==> config.mk <==
export PLATFORM = asap7
export DESIGN_NAME = multicycle_control_flat
export DESIGN_NICKNAME = d
export VERILOG_FILES = /design/src/rtl/multicycle_control_pkg.sv /design/src/rtl/multicycle_control_if.sv /design/src/rtl/multicycle_control.sv /design/src/flat_wrapper.sv
export SDC_FILE = /design/constraint.sdc
export NUM_CORES = 1
export LEC_CHECK = 0
export BUFFER_PORTS_ARGS = -buffer_cell BUFx2_ASAP7_75t_R
export CORE_MARGIN = 0.5
export CORE_UTILIZATION = 50
export CORNER = BC
export CTS_CLUSTER_DIAMETER = 30
export CTS_CLUSTER_SIZE = 10
export DETAILED_ROUTE_END_ITERATION = 7
export GPL_TIMING_DRIVEN = 0
export PLACE_DENSITY = 0.8
export SYNTH_ARGS = -nofsm -noshare
export SYNTH_HDL_FRONTEND = slang
export SYNTH_SLANG_ARGS = --single-unit
==> constraint.sdc <==
# times in ps, capacitances in fF
create_clock -name clk -period 370 [get_ports clk]
set_input_delay 74 -clock clk [delete_from_list [all_inputs] [get_ports clk]]
set_output_delay 74 -clock clk [all_outputs]
set_load 1 [all_outputs]
==> src/rtl/multicycle_control_pkg.sv <==
`default_nettype none
// ============================================================================
// Module   : multicycle_control_pkg
// Brief    : Shared state encodings, opcodes and ALU class codes for the
//            multicycle controller and the downstream function decoder.
// Revision : 1.0 - initial release
// ============================================================================
package multicycle_control_pkg;

    typedef enum logic [3:0] {
        S_FETCH     = 4'd0,
        S_DECODE    = 4'd1,
        S_MEM_ADDR  = 4'd2,
        S_MEM_READ  = 4'd3,
        S_MEM_WB    = 4'd4,
        S_MEM_WRITE = 4'd5,
        S_R_EXEC    = 4'd6,
        S_R_WB      = 4'd7,
        S_BRANCH    = 4'd8,
        S_JUMP      = 4'd9,
        S_I_EXEC    = 4'd10,
        S_I_WB      = 4'd11
    } state_t;

    localparam logic [5:0] c_OP_R    = 6'b000000;
    localparam logic [5:0] c_OP_LW   = 6'b100011;
    localparam logic [5:0] c_OP_SW   = 6'b101011;
    localparam logic [5:0] c_OP_ADDI = 6'b001000;
    localparam logic [5:0] c_OP_ORI  = 6'b001101;
    localparam logic [5:0] c_OP_BEQ  = 6'b000100;
    localparam logic [5:0] c_OP_J    = 6'b000010;

    localparam logic [1:0] c_ALU_ADD   = 2'b00;
    localparam logic [1:0] c_ALU_SUB   = 2'b01;
    localparam logic [1:0] c_ALU_RTYPE = 2'b10;
    localparam logic [1:0] c_ALU_ORI   = 2'b11;

    localparam logic [1:0] c_SRCB_B     = 2'b00;
    localparam logic [1:0] c_SRCB_FOUR  = 2'b01;
    localparam logic [1:0] c_SRCB_IMM   = 2'b10;
    localparam logic [1:0] c_SRCB_SHIFT = 2'b11;

    localparam logic [1:0] c_PCSRC_ALU    = 2'b00;
    localparam logic [1:0] c_PCSRC_ALUOUT = 2'b01;
    localparam logic [1:0] c_PCSRC_JUMP   = 2'b10;

endpackage
`default_nettype wire

==> src/rtl/multicycle_control_if.sv <==
`default_nettype none
// ============================================================================
// Module   : multicycle_control_if
// Brief    : Controller <-> datapath strobe bundle. master = controller.
// Revision : 1.0 - initial release
// ============================================================================
interface multicycle_control_if;
    logic [5:0] Opcode;
    logic       Mem_Ready;
    logic [1:0] ALU_op;
    logic       ALU_SrcA;
    logic [1:0] ALU_SrcB;
    logic       Ext_Zero;
    logic       PC_Write;
    logic       PC_Write_Cond;
    logic       IorD;
    logic       Mem_Read;
    logic       Mem_Write;
    logic       IR_Write;
    logic       Mem_to_Reg;
    logic       Reg_Write;
    logic       Reg_Dst;
    logic [1:0] PC_Source;
    logic       Illegal;
    logic [3:0] State;

    modport master (
        input  Opcode, Mem_Ready,
        output ALU_op, ALU_SrcA, ALU_SrcB, Ext_Zero, PC_Write, PC_Write_Cond,
               IorD, Mem_Read, Mem_Write, IR_Write, Mem_to_Reg, Reg_Write,
               Reg_Dst, PC_Source, Illegal, State
    );

    modport slave (
        output Opcode, Mem_Ready,
        input  ALU_op, ALU_SrcA, ALU_SrcB, Ext_Zero, PC_Write, PC_Write_Cond,
               IorD, Mem_Read, Mem_Write, IR_Write, Mem_to_Reg, Reg_Write,
               Reg_Dst, PC_Source, Illegal, State
    );
endinterface
`default_nettype wire

==> src/rtl/multicycle_control.sv <==
`default_nettype none
// ============================================================================
// Module   : multicycle_control
// Brief    : Moore FSM sequencing a multicycle MIPS-style datapath.
// Revision : 1.0 - initial release
// ============================================================================
module multicycle_control
    import multicycle_control_pkg::*;
(
    input  wire logic           clk,
    input  wire logic           rst,
    multicycle_control_if.master bus
);

    state_t r_state;
    state_t w_next_state;

    // State register; reset parks the FSM in FETCH.
    always_ff @(posedge clk) begin
        if (rst) r_state <= S_FETCH;
        else     r_state <= w_next_state;
    end

    // Next-state selection; unused encodings fall back to FETCH.
    always_comb begin
        w_next_state = S_FETCH;
        case (r_state)
            S_FETCH:     w_next_state = bus.Mem_Ready ? S_DECODE : S_FETCH;
            S_DECODE: begin
                case (bus.Opcode)
                    c_OP_LW, c_OP_SW:    w_next_state = S_MEM_ADDR;
                    c_OP_R:              w_next_state = S_R_EXEC;
                    c_OP_BEQ:            w_next_state = S_BRANCH;
                    c_OP_J:              w_next_state = S_JUMP;
                    c_OP_ADDI, c_OP_ORI: w_next_state = S_I_EXEC;
                    default:             w_next_state = S_FETCH;
                endcase
            end
            S_MEM_ADDR: begin
                if (bus.Opcode == c_OP_LW)      w_next_state = S_MEM_READ;
                else if (bus.Opcode == c_OP_SW) w_next_state = S_MEM_WRITE;
                else                            w_next_state = S_FETCH;
            end
            S_MEM_READ:  w_next_state = bus.Mem_Ready ? S_MEM_WB : S_MEM_READ;
            S_MEM_WB:    w_next_state = S_FETCH;
            S_MEM_WRITE: w_next_state = bus.Mem_Ready ? S_FETCH : S_MEM_WRITE;
            S_R_EXEC:    w_next_state = S_R_WB;
            S_R_WB:      w_next_state = S_FETCH;
            S_BRANCH:    w_next_state = S_FETCH;
            S_JUMP:      w_next_state = S_FETCH;
            S_I_EXEC:    w_next_state = S_I_WB;
            S_I_WB:      w_next_state = S_FETCH;
            default:     w_next_state = S_FETCH;
        endcase
    end

    // Output decode from the state register; everything is forced low in reset
    // so no write strobe can fire on a cycle where rst is sampled high.
    always_comb begin
        bus.ALU_op        = c_ALU_ADD;
        bus.ALU_SrcA      = 1'b0;
        bus.ALU_SrcB      = c_SRCB_B;
        bus.Ext_Zero      = 1'b0;
        bus.PC_Write      = 1'b0;
        bus.PC_Write_Cond = 1'b0;
        bus.IorD          = 1'b0;
        bus.Mem_Read      = 1'b0;
        bus.Mem_Write     = 1'b0;
        bus.IR_Write      = 1'b0;
        bus.Mem_to_Reg    = 1'b0;
        bus.Reg_Write     = 1'b0;
        bus.Reg_Dst       = 1'b0;
        bus.PC_Source     = c_PCSRC_ALU;
        bus.Illegal       = 1'b0;
        bus.State         = 4'd0;
        if (!rst) begin
            bus.State = r_state;
            case (r_state)
                S_FETCH: begin
                    bus.Mem_Read = 1'b1;
                    bus.ALU_SrcB = c_SRCB_FOUR;
                    bus.IR_Write = bus.Mem_Ready;
                    bus.PC_Write = bus.Mem_Ready;
                end
                S_DECODE: begin
                    bus.ALU_SrcB = c_SRCB_SHIFT;
                    case (bus.Opcode)
                        c_OP_R, c_OP_LW, c_OP_SW, c_OP_ADDI,
                        c_OP_ORI, c_OP_BEQ, c_OP_J: bus.Illegal = 1'b0;
                        default:                    bus.Illegal = 1'b1;
                    endcase
                end
                S_MEM_ADDR: begin
                    bus.ALU_SrcA = 1'b1;
                    bus.ALU_SrcB = c_SRCB_IMM;
                end
                S_MEM_READ: begin
                    bus.Mem_Read = 1'b1;
                    bus.IorD     = 1'b1;
                end
                S_MEM_WB: begin
                    bus.Reg_Write  = 1'b1;
                    bus.Mem_to_Reg = 1'b1;
                end
                S_MEM_WRITE: begin
                    bus.IorD      = 1'b1;
                    bus.Mem_Write = 1'b1;
                end
                S_R_EXEC: begin
                    bus.ALU_SrcA = 1'b1;
                    bus.ALU_op   = c_ALU_RTYPE;
                end
                S_R_WB: begin
                    bus.Reg_Dst   = 1'b1;
                    bus.Reg_Write = 1'b1;
                end
                S_BRANCH: begin
                    bus.ALU_SrcA      = 1'b1;
                    bus.ALU_op        = c_ALU_SUB;
                    bus.PC_Write_Cond = 1'b1;
                    bus.PC_Source     = c_PCSRC_ALUOUT;
                end
                S_JUMP: begin
                    bus.PC_Write  = 1'b1;
                    bus.PC_Source = c_PCSRC_JUMP;
                end
                S_I_EXEC: begin
                    bus.ALU_SrcA = 1'b1;
                    bus.ALU_SrcB = c_SRCB_IMM;
                    if (bus.Opcode == c_OP_ORI) begin
                        bus.ALU_op   = c_ALU_ORI;
                        bus.Ext_Zero = 1'b1;
                    end
                end
                S_I_WB: begin
                    bus.Reg_Write = 1'b1;
                end
                default: bus.State = r_state;
            endcase
        end
    end

endmodule
`default_nettype wire

==> src/flat_wrapper.sv <==
// flat-port wrapper written by rule: the top's interface ports become plain ports
module multicycle_control_flat import multicycle_control_pkg::*;
  (clk, rst, bus_Opcode, bus_Mem_Ready, bus_ALU_op, bus_ALU_SrcA, bus_ALU_SrcB, bus_Ext_Zero, bus_PC_Write, bus_PC_Write_Cond, bus_IorD, bus_Mem_Read, bus_Mem_Write, bus_IR_Write, bus_Mem_to_Reg, bus_Reg_Write, bus_Reg_Dst, bus_PC_Source, bus_Illegal, bus_State);
  multicycle_control_if bus_i ();
  input  wire logic clk;
  input  wire logic rst;
  input wire logic [$bits(bus_i.Opcode)-1:0] bus_Opcode;
  input wire logic [$bits(bus_i.Mem_Ready)-1:0] bus_Mem_Ready;
  output wire logic [$bits(bus_i.ALU_op)-1:0] bus_ALU_op;
  output wire logic [$bits(bus_i.ALU_SrcA)-1:0] bus_ALU_SrcA;
  output wire logic [$bits(bus_i.ALU_SrcB)-1:0] bus_ALU_SrcB;
  output wire logic [$bits(bus_i.Ext_Zero)-1:0] bus_Ext_Zero;
  output wire logic [$bits(bus_i.PC_Write)-1:0] bus_PC_Write;
  output wire logic [$bits(bus_i.PC_Write_Cond)-1:0] bus_PC_Write_Cond;
  output wire logic [$bits(bus_i.IorD)-1:0] bus_IorD;
  output wire logic [$bits(bus_i.Mem_Read)-1:0] bus_Mem_Read;
  output wire logic [$bits(bus_i.Mem_Write)-1:0] bus_Mem_Write;
  output wire logic [$bits(bus_i.IR_Write)-1:0] bus_IR_Write;
  output wire logic [$bits(bus_i.Mem_to_Reg)-1:0] bus_Mem_to_Reg;
  output wire logic [$bits(bus_i.Reg_Write)-1:0] bus_Reg_Write;
  output wire logic [$bits(bus_i.Reg_Dst)-1:0] bus_Reg_Dst;
  output wire logic [$bits(bus_i.PC_Source)-1:0] bus_PC_Source;
  output wire logic [$bits(bus_i.Illegal)-1:0] bus_Illegal;
  output wire logic [$bits(bus_i.State)-1:0] bus_State;
  assign bus_i.Opcode = bus_Opcode;
  assign bus_i.Mem_Ready = bus_Mem_Ready;
  assign bus_ALU_op = bus_i.ALU_op;
  assign bus_ALU_SrcA = bus_i.ALU_SrcA;
  assign bus_ALU_SrcB = bus_i.ALU_SrcB;
  assign bus_Ext_Zero = bus_i.Ext_Zero;
  assign bus_PC_Write = bus_i.PC_Write;
  assign bus_PC_Write_Cond = bus_i.PC_Write_Cond;
  assign bus_IorD = bus_i.IorD;
  assign bus_Mem_Read = bus_i.Mem_Read;
  assign bus_Mem_Write = bus_i.Mem_Write;
  assign bus_IR_Write = bus_i.IR_Write;
  assign bus_Mem_to_Reg = bus_i.Mem_to_Reg;
  assign bus_Reg_Write = bus_i.Reg_Write;
  assign bus_Reg_Dst = bus_i.Reg_Dst;
  assign bus_PC_Source = bus_i.PC_Source;
  assign bus_Illegal = bus_i.Illegal;
  assign bus_State = bus_i.State;
  multicycle_control u_core (.clk(clk), .rst(rst), .bus(bus_i));
endmodule
**After elaboration in Yosys (flattened, before gate mapping)**

Index checks and enable logic that the tools add are counted.

- Word-level logic and storage cells: 69
- Output and inout bits: 22
- Input bits: 9
- Flip-flop bits (word level): 4

- Equal/unequal tests: 17
- Reduce and logical (&&, ||, !) cells: 10
- Muxes and demuxes: 41

Operator list:

| operator | count |
|---|---|
| $pmux W4 S7 | 1 |
| $mux W1 | 26 |
| $pmux W4 S5 | 1 |
| $eq A4 B3 Y1 const B | 4 |
| $eq A4 B4 Y1 const B | 4 |
| $eq A6 B4 Y1 const B | 2 |
| $eq A6 B6 Y1 const B | 2 |
| $pmux W2 S3 | 2 |
| $reduce_or A2 Y1 | 5 |
| $mux W3 | 3 |
| $eq A4 B2 Y1 const B | 2 |
| $mux W2 | 4 |
| $mux W4 | 2 |
| $reduce_or A7 Y1 | 1 |
| $eq A6 B2 Y1 const B | 1 |
| $eq A6 B3 Y1 const B | 1 |
| $logic_not A6 Y1 | 1 |
| $eq A4 B1 Y1 const B | 1 |
| $logic_not A4 Y1 | 1 |
| $pmux W2 S2 | 1 |
| $reduce_or A4 Y1 | 1 |
| $reduce_or A3 Y1 | 1 |
| $pmux W1 S2 | 1 |

**Logic depth before layout (Yosys ltp)**

- Depth in word-level cells: 5
- Gate-level depth with buffers: 6
- Gate-level depth less buffers: 5

**Worst setup path before layout**

No wires, ideal clock.

- Kind: input-to-output
- From: input rst
- To: output bus_PC_Write
- Stages: 5
- Required time: 296.0 ps
- Slack: 133.0 ps
- Path buffers: 1
- Data arrival time: 163.0 ps
- Cell sequence: BUFx6f INVx2 AND3x1 AND4x2 OR2x2

- Cells in the longest elaborated chain, start to end: 1

Ends and longest elaborated chain:

| item | line | text |
|---|---|---|
| start, declared | flat_wrapper.sv:6 | `input wire logic rst;` |
| $mux W1 | multicycle_control.sv:76 | `if (!rst) begin` |
| end, declared | flat_wrapper.sv:13 | `output wire logic [$bits(bus_i.PC_Write)-1:0] bus_PC_Write;` |

Every way passes these cells.

**Worst setup path in the final report**

- From: input bus_Opcode[1]
- To: output bus_ALU_op[0]

- Cells in the longest elaborated chain, start to end: 4

Ends and longest elaborated chain:

| item | line | text |
|---|---|---|
| start, declared | flat_wrapper.sv:7 | `input wire logic [$bits(bus_i.Opcode)-1:0] bus_Opcode;` |
| $eq A6 B4 Y1 | multicycle_control.sv:130 | `if (bus.Opcode == c_OP_ORI) begin` |
| $mux W2 | multicycle_control.sv:130 |  |
| $pmux W2 S3 | multicycle_control.sv:78 | `case (r_state)` |
| $mux W2 | multicycle_control.sv:76 |  |
| end, declared | flat_wrapper.sv:9 | `output wire logic [$bits(bus_i.ALU_op)-1:0] bus_ALU_op;` |

Every way passes these cells.

==> qor.yml <==
status: "finished, final reports clean"
place.gp.congestion: 0.482
cp.arrival_ps: 191
netlist_top_cells_area: "DFFHQNx1, NAND2x1, AND3x1"
numCtsBuffers: 3
wl_per_cell_microns: 1.37
drt_pre_antenna_iters: 2
synth_top_area_share: 0.103
worst-setup-path-type: "in2out"
synth_top_area_cell: "DFFHQNx1"
max_freq_mhz: 3780
io_pins: 31
worstPathCellList: "BUFx2 > INVx1 > AND5x2 > AND4x2 > OR2x2 > BUFx2"
worstHoldPathType: "reg2reg"
ys_seq_elements: 4
cts_tree: "built"
final_antenna_net_count: 0
die_y_microns: 5.77
htreeDepth: 1
die-area_sq_um: 33.3
cts_hold_buffers: 0
fp.dieW_microns: 5.77
via_per_inst: 6.35
dp_hpwl_microns: 193
slew_headroom: 0.832
cp.buffers_inverters: 3
layout-drive-gt1-share: 0.475
yosysWarnings: 1
clk_latency_ps: 26
cts_buffer_depth: 2
fin_crit_ps: 265
netlist_area_sq_um: 11.4
vias: 1112
whs_ps: 60.6
grt_overflow: 0
start_kind: "input pin"
start_util: 0.527
postCtsResizedCells: 0
setup_viol: 0
p_per_area_mw_per_mm2: 3910
grt_max_degree: 11
fill_cells: 126
core-area_sq_um: 21.6
syn_nets: 120
required_ps: 296
fin_skew_ps: 1.47
setup_total_negative_slack_ps: 0
track_usage: 0.0927
area_delta_synth_final_pct: 28.0
cp_slowest_cell: "AND5x2"
drt_iter0_drc: 43
maxSlewViolCount: 0
clk_pin_slew_worst_paths_ps: 7
leakagePower_nw: 10.5
min_period_over_period: 0.715
final_cell_mix: "BUFx2, INVx1, NAND2x1"
synth-seq-area-share: 0.103
total_power_w: 0.0000569
syn_avg_cell_area_sq_um: 0.102
crit_top_cell: "BUFx2"
drc_errors: 0
first_global_vias: 1034
postSynthCellCount: 111
tightestPinTransition_ps: 53.6
largest-register: "u_core.r_state"
rows: 17
cap_viol_max_count: 0
diodes: 0
layout_commonest_cell: "BUFx2"
wl_microns: 239
cts_sinks: 4
cp_max_fo: 4
rsz0062_at_grt: "false"
largest_reg_flops: 4
ir_worst_vdd_uv: 1300
grt_pass1_wl_microns: 414
cts_setup_buffers: 0
critPathCaptureType: "output pin"
max_stage_delay_ps: 34
nets: 152
yosysUniqueCellTypes: 32
synth_ff_type: "DFFHQNx1"
hold_viol: 0
portBuffers: 27
reg_top3: "u_core.r_state (4)"
cts-root-buf: "BUFx2"
async_flop_share: 0
critPathTopFamily: "simple AND/OR/NAND/NOR gates"
final cells by class:
type / instances / area (sq um) / area share
Multi-Input combinational cell: 82 / 8.37 / 0.575
Timing Repair Buffer: 27 / 1.97 / 0.135
Sequential cell: 4 / 1.17 / 0.0802
Buffer: 10 / 1.12 / 0.0772
Tap cell: 34 / 0.991 / 0.0681
Inverter: 15 / 0.714 / 0.0491
Clock buffer: 3 / 0.219 / 0.0150
synthesized netlist by cell type, types with 3 or more instances:
cell and n:
NOR2x1 6, OA21x2 4, AO21x1 9, OR3x1 6, DFFHQNx1 4, OR4x1 3, AND2x2 7, AND4x1 4
INVx1 12, BUFx4f 5, NAND2x1 10, OA211x2 3, AND3x1 9
power by group:
| group | leakage (nW) | total, W | switching [W] | internal, W |
|---|---|---|---|---|
| Combinational | 9.76 | 0.0000218 | 0.0000112 | 0.0000106 |
| Clock | 0.130 | 0.0000175 | 0.00000679 | 0.0000107 |
| Sequential | 0.656 | 0.0000177 | 0.000000800 | 0.0000169 |
| Total | 10.5 | 0.0000569 | 0.0000188 | 0.0000381 |
logic make-up (layout without fill, tap and decap cells):
logic type                after synthesis  count (layout)  synth area share
buffers and inverters                  25              55             0.162
DFF                                     4               4             0.103
and+or+nand+nor                        55              55             0.473
AOI/OAI and AO/OA                      25              25             0.235
xor gates and xnor gates                2               2            0.0282
metal layers:
layer / global-route usage / vias up / routed length [microns]
M1: - / 448 / -
M2: 0.190 / 585 / 82
M3: 0.204 / 67 / 123
M4: 0.0190 / 12 / 24
M5: 0.0352 / 0 / 8
M6: 0 / 0 / 0
M7: 0 / - / 0
worst paths after layout:
path,slack (ps),endpoint,from,cells after the start
max,105,bus_ALU_op[0],bus_Opcode[1],6
min,61,u_core.r_state[2]$_SDFF_PP0_,u_core.r_state[3]$_SDFF_PP0_,3
max reg2reg,202,u_core.r_state[3]$_SDFF_PP0_,u_core.r_state[0]$_SDFF_PP0_,5
min reg2reg,61,u_core.r_state[2]$_SDFF_PP0_,u_core.r_state[3]$_SDFF_PP0_,3
worst register-to-register path, stage delays in order, from the launching register on:
cell and delay, ps:
DFFHQNx1 56, INVx2 22, AND4x1 29, AND2x2 18
AO32x1 18, AND2x2 15
metrics by stage:
stage               instances   util  setup slack (ps)  instance area, sq um
finish                    175  0.675               105                  14.6
global route              175  0.675               101                  14.6
floorplan                 111      -               133                  11.4
CTS                       175  0.675               106                  14.6
detailed placement        172  0.665               105                  14.3
global placement          172  0.665               106                  14.3
Note: power is estimated with default switching activity, not from simulation.
